## config.mk

```make
export PLATFORM = asap7
export DESIGN_NAME = gbt_link_supervisor
export DESIGN_NICKNAME = d
export VERILOG_FILES = /design/src/rtl/gbt_link_supervisor.sv
export SDC_FILE = /design/constraint.sdc
export NUM_CORES = 1
export LEC_CHECK = 0
export BUFFER_PORTS_ARGS = -buffer_cell BUFx4_ASAP7_75t_R
export CAP_MARGIN = 20
export CORE_MARGIN = 2
export CORE_UTILIZATION = 43
export CORNER = BC
export DETAILED_ROUTE_END_ITERATION = 8
export GPL_ROUTABILITY_DRIVEN = 0
export PLACE_DENSITY_LB_ADDON = 0.25
export SLEW_MARGIN = 20
export SYNTH_ARGS = -nofsm -noshare
export SYNTH_HDL_FRONTEND = slang
export SYNTH_SLANG_ARGS = --single-unit
```

## constraint.sdc

```tcl
# times in ps, capacitances in fF
create_clock -name clk -period 550 [get_ports clk]
set_input_delay 82.5 -clock clk [delete_from_list [all_inputs] [get_ports clk]]
set_output_delay 82.5 -clock clk [all_outputs]
set_load 2 [all_outputs]
```

## src/rtl/gbt_link_supervisor.sv

```systemverilog
// gbt_link_supervisor
// Per-link bring-up and health supervisor for a bank of GBT links. Each link
// gets its own reset/lock/stability FSM with retry limiting, a permanent
// FAILED latch and a saturating counter of involuntary drops.
module gbt_link_supervisor #(
    parameter int NUM_LINKS           = 4,
    parameter int RESET_PULSE_CYCLES  = 16,
    parameter int LOCK_TIMEOUT_CYCLES = 12_000_000,
    parameter int STABLE_CYCLES       = 1200,
    parameter int MAX_RETRIES         = 7,
    parameter int CNT_W               = 16,
    localparam int RETRY_W            = $clog2(MAX_RETRIES + 1)
) (
    input  logic                         clk,
    input  logic                         reset,
    input  logic [NUM_LINKS-1:0]         los_i,
    input  logic [NUM_LINKS-1:0]         tx_ready_i,
    input  logic [NUM_LINKS-1:0]         rx_ready_i,
    input  logic [NUM_LINKS-1:0]         link_ready_i,
    input  logic [NUM_LINKS-1:0]         manual_reset_i,
    input  logic                         clear_counters_i,
    output logic [NUM_LINKS-1:0]         gbt_reset_o,
    output logic [NUM_LINKS-1:0]         link_up_o,
    output logic [NUM_LINKS-1:0]         link_failed_o,
    output logic [NUM_LINKS*RETRY_W-1:0] retry_count_o,
    output logic [NUM_LINKS*CNT_W-1:0]   drop_count_o
);

    // One shared timer per link serves the reset pulse, the lock timeout and
    // the stability window, so it is sized for the longest of the three.
    localparam int TMAX_A  = (RESET_PULSE_CYCLES > LOCK_TIMEOUT_CYCLES) ?
                             RESET_PULSE_CYCLES : LOCK_TIMEOUT_CYCLES;
    localparam int TMAX    = (TMAX_A > STABLE_CYCLES) ? TMAX_A : STABLE_CYCLES;
    localparam int TIMER_W = $clog2(TMAX + 1);

    localparam logic [TIMER_W-1:0] RESET_LAST  = TIMER_W'(RESET_PULSE_CYCLES - 1);
    localparam logic [TIMER_W-1:0] LOCK_LAST   = TIMER_W'(LOCK_TIMEOUT_CYCLES - 1);
    localparam logic [TIMER_W-1:0] STABLE_LAST = TIMER_W'(STABLE_CYCLES - 1);
    localparam logic [RETRY_W-1:0] RETRY_MAX   = RETRY_W'(MAX_RETRIES);

    localparam int SYNC_W = 4 * NUM_LINKS;

    typedef enum logic [2:0] {
        ST_LOS       = 3'd0,
        ST_RESET     = 3'd1,
        ST_WAIT_LOCK = 3'd2,
        ST_STABLE    = 3'd3,
        ST_UP        = 3'd4,
        ST_FAILED    = 3'd5
    } state_t;

    // Synchroniser layout: {los, tx_ready, rx_ready, link_ready}
    logic [SYNC_W-1:0]    sync1_d, sync1_q;
    logic [SYNC_W-1:0]    sync2_d, sync2_q;
    logic [NUM_LINKS-1:0] los_s;
    logic [NUM_LINKS-1:0] ready_s;

    // Next value of the two synchroniser stages
    always_comb begin
        sync1_d = {los_i, tx_ready_i, rx_ready_i, link_ready_i};
        sync2_d = sync1_q;
    end

    // Two-flop synchroniser for every asynchronous status bit
    always_ff @(posedge clk) begin
        if (reset) begin
            sync1_q <= '0;
            sync2_q <= '0;
        end else begin
            sync1_q <= sync1_d;
            sync2_q <= sync2_d;
        end
    end

    assign los_s   = sync2_q[3*NUM_LINKS +: NUM_LINKS];
    assign ready_s = sync2_q[2*NUM_LINKS +: NUM_LINKS]
                   & sync2_q[1*NUM_LINKS +: NUM_LINKS]
                   & sync2_q[0*NUM_LINKS +: NUM_LINKS];

    for (genvar g = 0; g < NUM_LINKS; g++) begin : g_link
        state_t             state_q, state_d;
        logic [TIMER_W-1:0] timer_q, timer_d;
        logic [RETRY_W-1:0] retry_q, retry_d, retry_inc;
        logic [CNT_W-1:0]   drop_q, drop_d;
        logic               drop_evt;
        logic               restart;

        // Link FSM: LOS beats manual restart, manual restart beats normal flow
        always_comb begin
            state_d   = state_q;
            retry_d   = retry_q;
            drop_evt  = 1'b0;
            restart   = 1'b0;
            retry_inc = retry_q + RETRY_W'(1);

            if (los_s[g]) begin
                state_d  = ST_LOS;
                retry_d  = '0;
                drop_evt = (state_q == ST_UP);
            end else if (manual_reset_i[g] && (state_q != ST_LOS)) begin
                // Restart even when already in RESET so the pulse is full length
                state_d = ST_RESET;
                retry_d = '0;
                restart = 1'b1;
            end else begin
                case (state_q)
                    ST_LOS: begin
                        state_d = ST_RESET;
                    end
                    ST_RESET: begin
                        if (timer_q == RESET_LAST) begin
                            state_d = ST_WAIT_LOCK;
                        end
                    end
                    ST_WAIT_LOCK: begin
                        if (ready_s[g]) begin
                            state_d = ST_STABLE;
                        end else if (timer_q == LOCK_LAST) begin
                            retry_d = retry_inc;
                            state_d = (retry_inc == RETRY_MAX) ? ST_FAILED : ST_RESET;
                        end
                    end
                    ST_STABLE: begin
                        if (!ready_s[g]) begin
                            retry_d = retry_inc;
                            state_d = (retry_inc == RETRY_MAX) ? ST_FAILED : ST_RESET;
                        end else if (timer_q == STABLE_LAST) begin
                            state_d = ST_UP;
                            retry_d = '0;
                        end
                    end
                    ST_UP: begin
                        if (!ready_s[g]) begin
                            state_d  = ST_RESET;
                            drop_evt = 1'b1;
                        end
                    end
                    ST_FAILED: begin
                        state_d = ST_FAILED;
                    end
                    default: begin
                        state_d = ST_RESET;
                        retry_d = '0;
                    end
                endcase
            end

            // Timer restarts from zero on every state entry and idles at zero
            // in the untimed states
            if (restart || (state_d != state_q)) begin
                timer_d = '0;
            end else if (state_q inside {ST_RESET, ST_WAIT_LOCK, ST_STABLE}) begin
                timer_d = timer_q + TIMER_W'(1);
            end else begin
                timer_d = '0;
            end
        end

        // Saturating drop counter; a clear overrides a simultaneous drop
        always_comb begin
            if (clear_counters_i) begin
                drop_d = '0;
            end else if (drop_evt && (drop_q != '1)) begin
                drop_d = drop_q + CNT_W'(1);
            end else begin
                drop_d = drop_q;
            end
        end

        // Per-link state, timer, retry and drop registers
        always_ff @(posedge clk) begin
            if (reset) begin
                state_q <= ST_RESET;
                timer_q <= '0;
                retry_q <= '0;
                drop_q  <= '0;
            end else begin
                state_q <= state_d;
                timer_q <= timer_d;
                retry_q <= retry_d;
                drop_q  <= drop_d;
            end
        end

        assign gbt_reset_o[g]   = (state_q == ST_LOS) || (state_q == ST_RESET) ||
                                  (state_q == ST_FAILED);
        assign link_up_o[g]     = (state_q == ST_UP);
        assign link_failed_o[g] = (state_q == ST_FAILED);
        assign retry_count_o[g*RETRY_W +: RETRY_W] = retry_q;
        assign drop_count_o[g*CNT_W +: CNT_W]      = drop_q;
    end

endmodule

```

==> flow_summary.toml, run 1 <==
[floorplanning]
placementRows = 69
die_area_um2 = 528
die_y_um = 23.0
initial_core_util = 0.440
dieWidth_um = 23.0
ioPinCount = 111
core-area_um2 = 352

[clocking]
clk_pin_slew_ps = 13
root_buffer = "BUFx4"
cts.repair.resized = 0
hold_buffers = 0
cts_buffers = 26
clk_latency_ps = 72
cts_tree = "done"
clock_sinks = 216
clockBufferDepth = 3
htreeDepth = 1
cts_setup_buffers = 0

[logic_synthesis]
syn_area_per_cell_um2 = 0.131
synth_top_cell_area_share = 0.407
yosysSeqAreaShare = 0.407
synthTopCellsByArea = "DFFHQNx1, AND3x1, OR3x1"
ys_warn_count = 1
syn-num-nets = 1209
ys_top_cells_by_count = "DFFHQNx1, INVx1, AND3x1"
ys_types = 40
yosysTopAreaCell = "DFFHQNx1"
yosys.cell_count.top_type = "DFFHQNx1"
synth_area_um2 = 155
ys_seq_elements = 216
synth_cells = 1186
synth_ff_type = "DFFHQNx1"
async_reset_ff_frac = 0

[global_route]
first_global_vias = 9725
grt_pass1_wl_um = 4760
grt_max_degree = 42
grt.overflow.total = 0
grtUsageTotal = 0.0650

[critical_path]
path_buf_inv = 0
r2r_slack_ps = 233
worstReg2RegStart = "g_link[0].timer_q[0]"
cp-end-kind = "flip-flop"
cp-start-kind = "flip-flop"
required_ps = 611
worstPathArrival_ps = 378
path_delay_family = "simple AND/OR/NAND/NOR gates"
r2r_end = "g_link[0].timer_q[23]"
worstPathCellList = "OR4x1, OR4x1, OR5x1, OR3x1, OR3x1, XOR2x2, AND3x1"
max_stage_delay_ps = 57
crit_fanout = 12
crit_slowest_cell = "OR4x1"
reg2regPathDepth = 7
worstSetupPathType = "flip-flop to flip-flop"

[cells_and_area]
antenna_cells = 0
final_nets = 1293
drive_above_1_share = 0.303
n_fill_cell = 1775
area_growth_pct = 11.1
regArea_um2 = 63.0
multi_input_area_um2 = 82.4

[power_and_ir_drop]
p_seq_frac = 0.539
pwr_density_cell_nw_per_um2 = 6540
swShare = 0.214
p_int_mw = 0.884
peakVddDrop_uv = 2020
power_leakage_nw = 111
p_sw_mw = 0.241
combPwrFrac = 0.043
clock_power_share = 0.419

[route]
wl_per_cell_um = 2.06
drt-initial-drc-count = 254
drc = 0
firstDrtPassIters = 4
drt_wl_total_um = 2930
vias = 10557
ant_nets = 0
viasPerCell = 7.43

[timing]
tightest_slew_ps = 211
setup_viol_count_final = 0
finalSetupTns_ps = 0
slew_headroom = 0.341
finClkSkew_ps = 5.77
period_needed_ps = 317
slew_viol_final = 0
max_freq_ghz = 3.16
fin_crit_sh = 0.576
timing.hold.ws_ps = 26.5
timing.final.hold_violations = 0
rsz0062_at_grt = "false"

[place]
port_buffers = 110
post-dp-hpwl_um = 2150

[min_path]
hold-path-cell-count = 2
hold_path_end = "sync1_q[12]"
hp-class = "primary input to flip-flop"
min_from = "los_i[0]"

[outcome]
outcome = "finished clean"

[flow_run]
drv_cap = 0
==> sequential cells by signal, summed over array words and instances, names as in the netlist <==
signal	count
sync2_q	16
g_link.drop_q	64
g_link.retry_q	12
sync1_q	16
g_link.state_q	12
g_link.timer_q	96
==> power by group through the flow <==
stage | Clock (mW) | Sequential (mW) | Combinational [mW]
after floorplan | 0 | 0.623 | 0.0421
after global routing | 0.499 | 0.606 | 0.0504
after CTS | 0.480 | 0.606 | 0.0481
after global placement | 0 | 0.624 | 0.0477
after detailed placement | 0 | 0.624 | 0.0479
final | 0.471 | 0.606 | 0.0478
==> cell usage in the layout (no fill, tap or decap), drive strengths merged, types with 16 or more instances in the layout <==
cell,n
XNOR2,22
NAND2,79
OA21,27
DFFHQN,216
BUF,151
OR2,37
AO21,25
INV,122
NOR2,37
OR3,88
OR4,47
OA211,27
OAI21,61
AND5,16
OR5,23
XOR2,34
AND2,62
AND4,72
AND3,101
==> worst max-delay path by stage <==
stage                         startpoint               endpoint  depth (start not counted)
global route        g_link[0].timer_q[0]  g_link[0].timer_q[23]                          7
detailed placement                 reset  g_link[3].timer_q[12]                          6
finish              g_link[0].timer_q[0]  g_link[0].timer_q[23]                          7
floorplan           g_link[1].timer_q[0]  g_link[1].timer_q[23]                          9
CTS                 g_link[0].timer_q[0]  g_link[0].timer_q[23]                          7
global placement                   reset   g_link[3].timer_q[2]                          6
==> layer usage <==
| layer | wire, um | track usage |
|---|---|---|
| M7 | 0 | 0 |
| M6 | 0 | 0 |
| M5 | 64 | 0.0111 |
| M4 | 258 | 0.0216 |
| M3 | 1340 | 0.124 |
| M2 | 1270 | 0.160 |
==> cells by family (layout without fill, tap and decap cells) <==
logic type / after synthesis / count (layout) / synth area share
simple gates: 578 / 578 / 0.356
flops: 216 / 216 / 0.407
buf+inv: 176 / 273 / 0.0613
compound gates: 160 / 160 / 0.118
xor+xnor: 56 / 56 / 0.0580
==> per-stage QoR <==
step,cells,power [mW],area [um^2],utilization,worst slack (ps)
after detailed placement,1380,0.672,166,0.471,178
after CTS,1421,1.13,172,0.488,234
after global routing,1421,1.16,172,0.488,223
after global placement,1380,0.672,166,0.471,183
final,1421,1.13,172,0.488,233
after floorplan,1186,0.665,155,-,254
==> cell type report <==
cell class,instances,share of cell area
Clock buffer,40,0.0342
Multi-Input combinational cell,794,0.479
Timing Repair Buffer,111,0.0658
Clock inverter,1,0.000424
Inverter,121,0.0309
Tap cell,138,0.0234
Sequential cell,216,0.366
Power figures use the tool's default switching activity.
==> inputs of run 2 (changes only) <==
==> constraint.sdc (replaced) <==
# times in ps, capacitances in fF
create_clock -name clk -period 250 [get_ports clk]
set_input_delay 37.5 -clock clk [delete_from_list [all_inputs] [get_ports clk]]
set_output_delay 37.5 -clock clk [all_outputs]
set_load 2 [all_outputs]
==> flow_summary.toml, run 2 (synthesized netlist as in run 1, its figures left out) <==
[outcome]
outcome = "complete, but fails checks"
violations = "setup timing"

[place]
dpl_cell_area_um2 = 180
post-dp-hpwl_um = 2390
dp_cells = 1529
port_buffers = 110
post-place-ws_ps = -6.56

[critical_path]
path_delay_family = "simple AND/OR/NAND/NOR gates"
crit_fanout = 12
reg2regPathDepth = 8
worstReg2RegStart = "g_link[2].timer_q[4]"
required_ps = 310
worstPathArrival_ps = 317
cp_num_cells = 8
cp-start-kind = "flip-flop"
path_buf_inv = 1
max_stage_delay_ps = 42
cpMostUsedCell = "OR5x2"
cp-end-kind = "flip-flop"
worstPathCellList = "OR5x2, OR4x2, OR5x2, AOI21x1, OA31x2, XNOR2x2, BUFx6f, AND4x2"
startpoint = "g_link[2].timer_q[4]"
crit_slowest_cell = "OR5x2"
worstSetupPathType = "flip-flop to flip-flop"

[cells_and_area]
utilization = 0.539
final_cells = 1620
final_common_cell = "DFFHQNx1"
antenna_cells = 0
reg_top3 = "g_link.timer_q (96), g_link.drop_q (64)"
final_nets = 1490
stdcell_area_um2 = 190
largest_reg_flops = 96
area_growth_pct = 22.6
top_register = "g_link.timer_q"
final_cell_mix = "DFFHQNx1, BUFx3, INVx1, BUFx4, AND3x1"
drive_above_1_share = 0.404

[global_route]
grt_max_degree = 62
grt_pass1_wl_um = 5090
grtUsageTotal = 0.0696
first_global_vias = 10610
grt.overflow.total = 0

[floorplanning]
die_area_um2 = 528
initial_core_util = 0.440
die_y_um = 23.0
placementRows = 69
dieWidth_um = 23.0
ioPinCount = 111
core-area_um2 = 352

[timing]
slew_headroom = 0.715
worst_slack_ps = -6.63
fin_crit_sh = 1.03
period_needed_ps = 257
rsz0062_at_grt = "true"
tightest_slew_ps = 91.3
finClkSkew_ps = 5.00
timing.final.hold_violations = 0
max_freq_ghz = 3.90
slew_viol_final = 0
setup_viol_count_final = 24

[clocking]
root_buffer = "BUFx4"
cts_buffers = 25
clk_pin_slew_ps = 12
clockBufferDepth = 3
htreeDepth = 1
clk_latency_ps = 71
cts_tree = "done"
clock_sinks = 216

[route]
wl_per_cell_um = 1.95
drt_wl_total_um = 3170
viasPerCell = 7.13
vias = 11549
firstDrtPassIters = 3
ant_nets = 0
drc = 0
drt-initial-drc-count = 283

[power_and_ir_drop]
power_leakage_nw = 138
peakVddDrop_uv = 4230
pwr_density_cell_nw_per_um2 = 13100
p_total_mw = 2.49

[flow_run]
drv_cap = 0

[min_path]
hp-class = "primary input to flip-flop"
hold-path-cell-count = 3
min_from = "reset"
run 2: layout make-up:
class / count / area, um^2
Multi-Input combinational cell: 794 / 82.5
Fill cell: 1783 / 162
Clock buffer: 42 / 5.86
Inverter: 121 / 5.34
Tap cell: 138 / 4.02
Sequential cell: 216 / 63.1
Timing Repair Buffer: 309 / 29.0
run 2: routing by layer:
layer  up-vias  track usage  wire length, um  share of wire
M1        4723            -                -              -
M2        6249        0.169             1350           0.43
M3         502        0.137             1480           0.47
M4          75       0.0183              252          0.080
M5           0       0.0123               74          0.023
M6           0            0                0              0
M7           -            0                0              0
run 2: final timing paths:
kind / to / slack [ps]
worst max register to register: g_link[2].timer_q[13] / -7
worst min-delay path: g_link[3].state_q[0] / 7
worst max-delay path: g_link[2].timer_q[13] / -7
worst min register to register: sync2_q[14] / 29
run 2: stage by stage:
| step | hold slack, ps | setup TNS [ps] |
|---|---|---|
| finish | 7.27 | -95.9 |
| global route | 2.34 | -216 |
| detailed placement | 33.0 | -109 |
| CTS | 0.367 | -46.1 |
| floorplan | 32.8 | -916 |
| global placement | 32.9 | -86.1 |
run 2: worst reg2reg max path: stages (launching register included):
cell,delay (ps)
DFFHQNx1,38
OR5x2,42
OR4x2,31
OR5x2,35
AOI21x1,11
OA31x2,22
XNOR2x2,25
BUFx6f,17
AND4x2,27
run 2: repair_timing:
item / in CTS / in global routing
hold buffers: 36 / 0
gates resized for setup: 1 / 13
gates cloned: 0 / 2
pin swaps: 0 / 8
hold endpoints to repair: 23 / 0
endpoints found under the setup margin: 18 / 73
setup buffers: 0 / 11
run 2: where the power goes:
group          switching [mW]  internal (mW)  leakage [nW]
Clock                   0.453          0.564          4.81
Combinational          0.0707         0.0770          97.2
Sequential             0.0103           1.32          35.5
Total                   0.534           1.96           138
==> inputs of run 3 (changes only) <==
--- a/config.mk
+++ b/config.mk
@@ -7,12 +7,15 @@
 export LEC_CHECK = 0
 export BUFFER_PORTS_ARGS = -buffer_cell BUFx4_ASAP7_75t_R
 export CAP_MARGIN = 20
+export CELL_PAD_IN_SITES_DETAIL_PLACEMENT = 1
+export CELL_PAD_IN_SITES_GLOBAL_PLACEMENT = 2
 export CORE_MARGIN = 2
-export CORE_UTILIZATION = 43
+export CORE_UTILIZATION = 40
 export CORNER = BC
 export DETAILED_ROUTE_END_ITERATION = 8
 export GPL_ROUTABILITY_DRIVEN = 0
 export PLACE_DENSITY_LB_ADDON = 0.25
+export RECOVER_POWER = 100
 export SLEW_MARGIN = 20
 export SYNTH_ARGS = -nofsm -noshare
 export SYNTH_HDL_FRONTEND = slang
==> constraint.sdc (replaced) <==
# times in ps, capacitances in fF
create_clock -name clk -period 240 [get_ports clk]
set_input_delay 36 -clock clk [delete_from_list [all_inputs] [get_ports clk]]
set_output_delay 36 -clock clk [all_outputs]
set_load 2 [all_outputs]
==> flow_summary.toml, run 3 (synthesized netlist as in run 1, its figures left out) <==
[route]
ant_nets = 0
routed-wl-m4_um = 258
vias = 12035
route.m3.wl_um = 1770
viasPerCell = 6.92
drt_wl_total_um = 3650
wl_per_cell_um = 2.10
wl_m2_um = 1540
drc = 0
firstDrtPassIters = 4
drt-initial-drc-count = 328

[power_and_ir_drop]
peakVddDrop_uv = 5220
p_total_mw = 2.82
pwr_density_cell_nw_per_um2 = 14100
power_leakage_nw = 151

[cells_and_area]
top_register = "g_link.timer_q"
multi_input_area_um2 = 82.6
regArea_um2 = 63.1
stdcell_area_um2 = 201
reg_top3 = "g_link.timer_q (96), g_link.drop_q (64)"
final_cell_mix = "DFFHQNx1, BUFx3, INVx1, BUFx4, BUFx2"
antenna_cells = 0
n_fill_cell = 2652
drive_above_1_share = 0.450
final_nets = 1597
final_common_cell = "DFFHQNx1"
area_growth_pct = 29.6
largest_reg_flops = 96
final_cells = 1738

[critical_path]
cp-start-kind = "flip-flop"
worstPathArrival_ps = 321
cp-end-kind = "flip-flop"
required_ps = 303
crit_fanout = 13
worstSetupPathType = "flip-flop to flip-flop"

[timing]
setup_viol_count_final = 42
fin_crit_sh = 1.07
timing.final.hold_violations = 0
slew_viol_final = 0
period_needed_ps = 258
tightest_slew_ps = 113
rsz0062_at_grt = "true"
timing.hold.ws_ps = 8.13
max_freq_ghz = 3.88
slew_headroom = 0.646
finClkSkew_ps = 5.71
worst_slack_ps = -17.9

[clocking]
clock_sinks = 216
clk_latency_ps = 75
cts_buffers = 27
root_buffer = "BUFx4"
clockBufferDepth = 3
cts_tree = "done"
htreeDepth = 1
clk_pin_slew_ps = 12

[place]
dp_cells = 1596
dpl_cell_area_um2 = 186
post-place-ws_ps = -28.2
port_buffers = 110
post-dp-hpwl_um = 2690

[global_route]
grtUsageTotal = 0.0761
grt.overflow.total = 0
first_global_vias = 11681
use_m2 = 0.177
m4_usage = 0.0211
use_m3 = 0.156
grt_pass1_wl_um = 5780
grt_max_degree = 62
grt.busiest_layer = "M2"

[floorplanning]
placementRows = 72
initial_core_util = 0.406
core-area_um2 = 381
dieWidth_um = 23.7
die_y_um = 23.7
die_area_um2 = 560
ioPinCount = 111

[outcome]
violations = "setup timing"
outcome = "complete, but fails checks"

[min_path]
hp-class = "primary input to flip-flop"

[flow_run]
drv_cap = 0
run 3: changes by cell type in the layout (fill, tap and decap cells not counted), sizes merged:
| cell | delta |
|---|---|
| BUF | +111 |
| CKINVDC | +1 |
run 3: worst max-delay path: stages (launching register included):
cell and delay [ps]:
DFFHQNx1 38, OR5x2 42, OR4x2 30, OR5x2 36
AOI21x1 11, OA31x2 21, XNOR2x2 24, BUFx6f 17
AND4x2 25
run 3: report_power, final:
group	internal, mW	switching [mW]	total (mW)
combinational	0.0923	0.0805	0.173
clock	0.751	0.514	1.26
sequential	1.37	0.0102	1.38
run 3: final timing paths:
kind                                           start                    end  slack (ps)  depth (start not counted)
worst min register to register            sync1_q[9]             sync2_q[9]          32                          1
worst max-delay path            g_link[2].timer_q[0]  g_link[2].timer_q[20]         -18                          8
worst max register to register  g_link[2].timer_q[0]  g_link[2].timer_q[20]         -18                          8
worst min-delay path                           reset            sync2_q[11]           8                          4
run 3: through the flow:
stage                util  setup TNS (ps)
floorplan               -           -1507
global placement    0.487            -794
detailed placement  0.487            -868
CTS                 0.522            -355
global route        0.526            -789
finish              0.526            -402
run 3: repair_timing:
action                     4_1_cts  5_1_grt
hold endpoints to repair        27        1
gates resized for setup         16       15
setup endpoints to repair       90      104
pin swaps                       11       45
setup buffers                   11       25
gates cloned                     2        2
hold buffers                    52        1
run 3: cell type report:
cell class | count | area share
sequential | 216 | 0.315
clock buffer | 48 | 0.0360
tap | 144 | 0.0209
clock inverter | 1 | 0.00160
inverter | 121 | 0.0268
timing repair buffer | 414 | 0.188
multi-input combinational | 794 | 0.412
run 3: metal layers:
| layer | up-vias | share of wire |
|---|---|---|
| M1 | 4942 | - |
| M2 | 6605 | 0.42 |
| M3 | 411 | 0.49 |
| M4 | 77 | 0.071 |
| M5 | 0 | 0.020 |
| M6 | 0 | 0 |
| M7 | - | 0 |
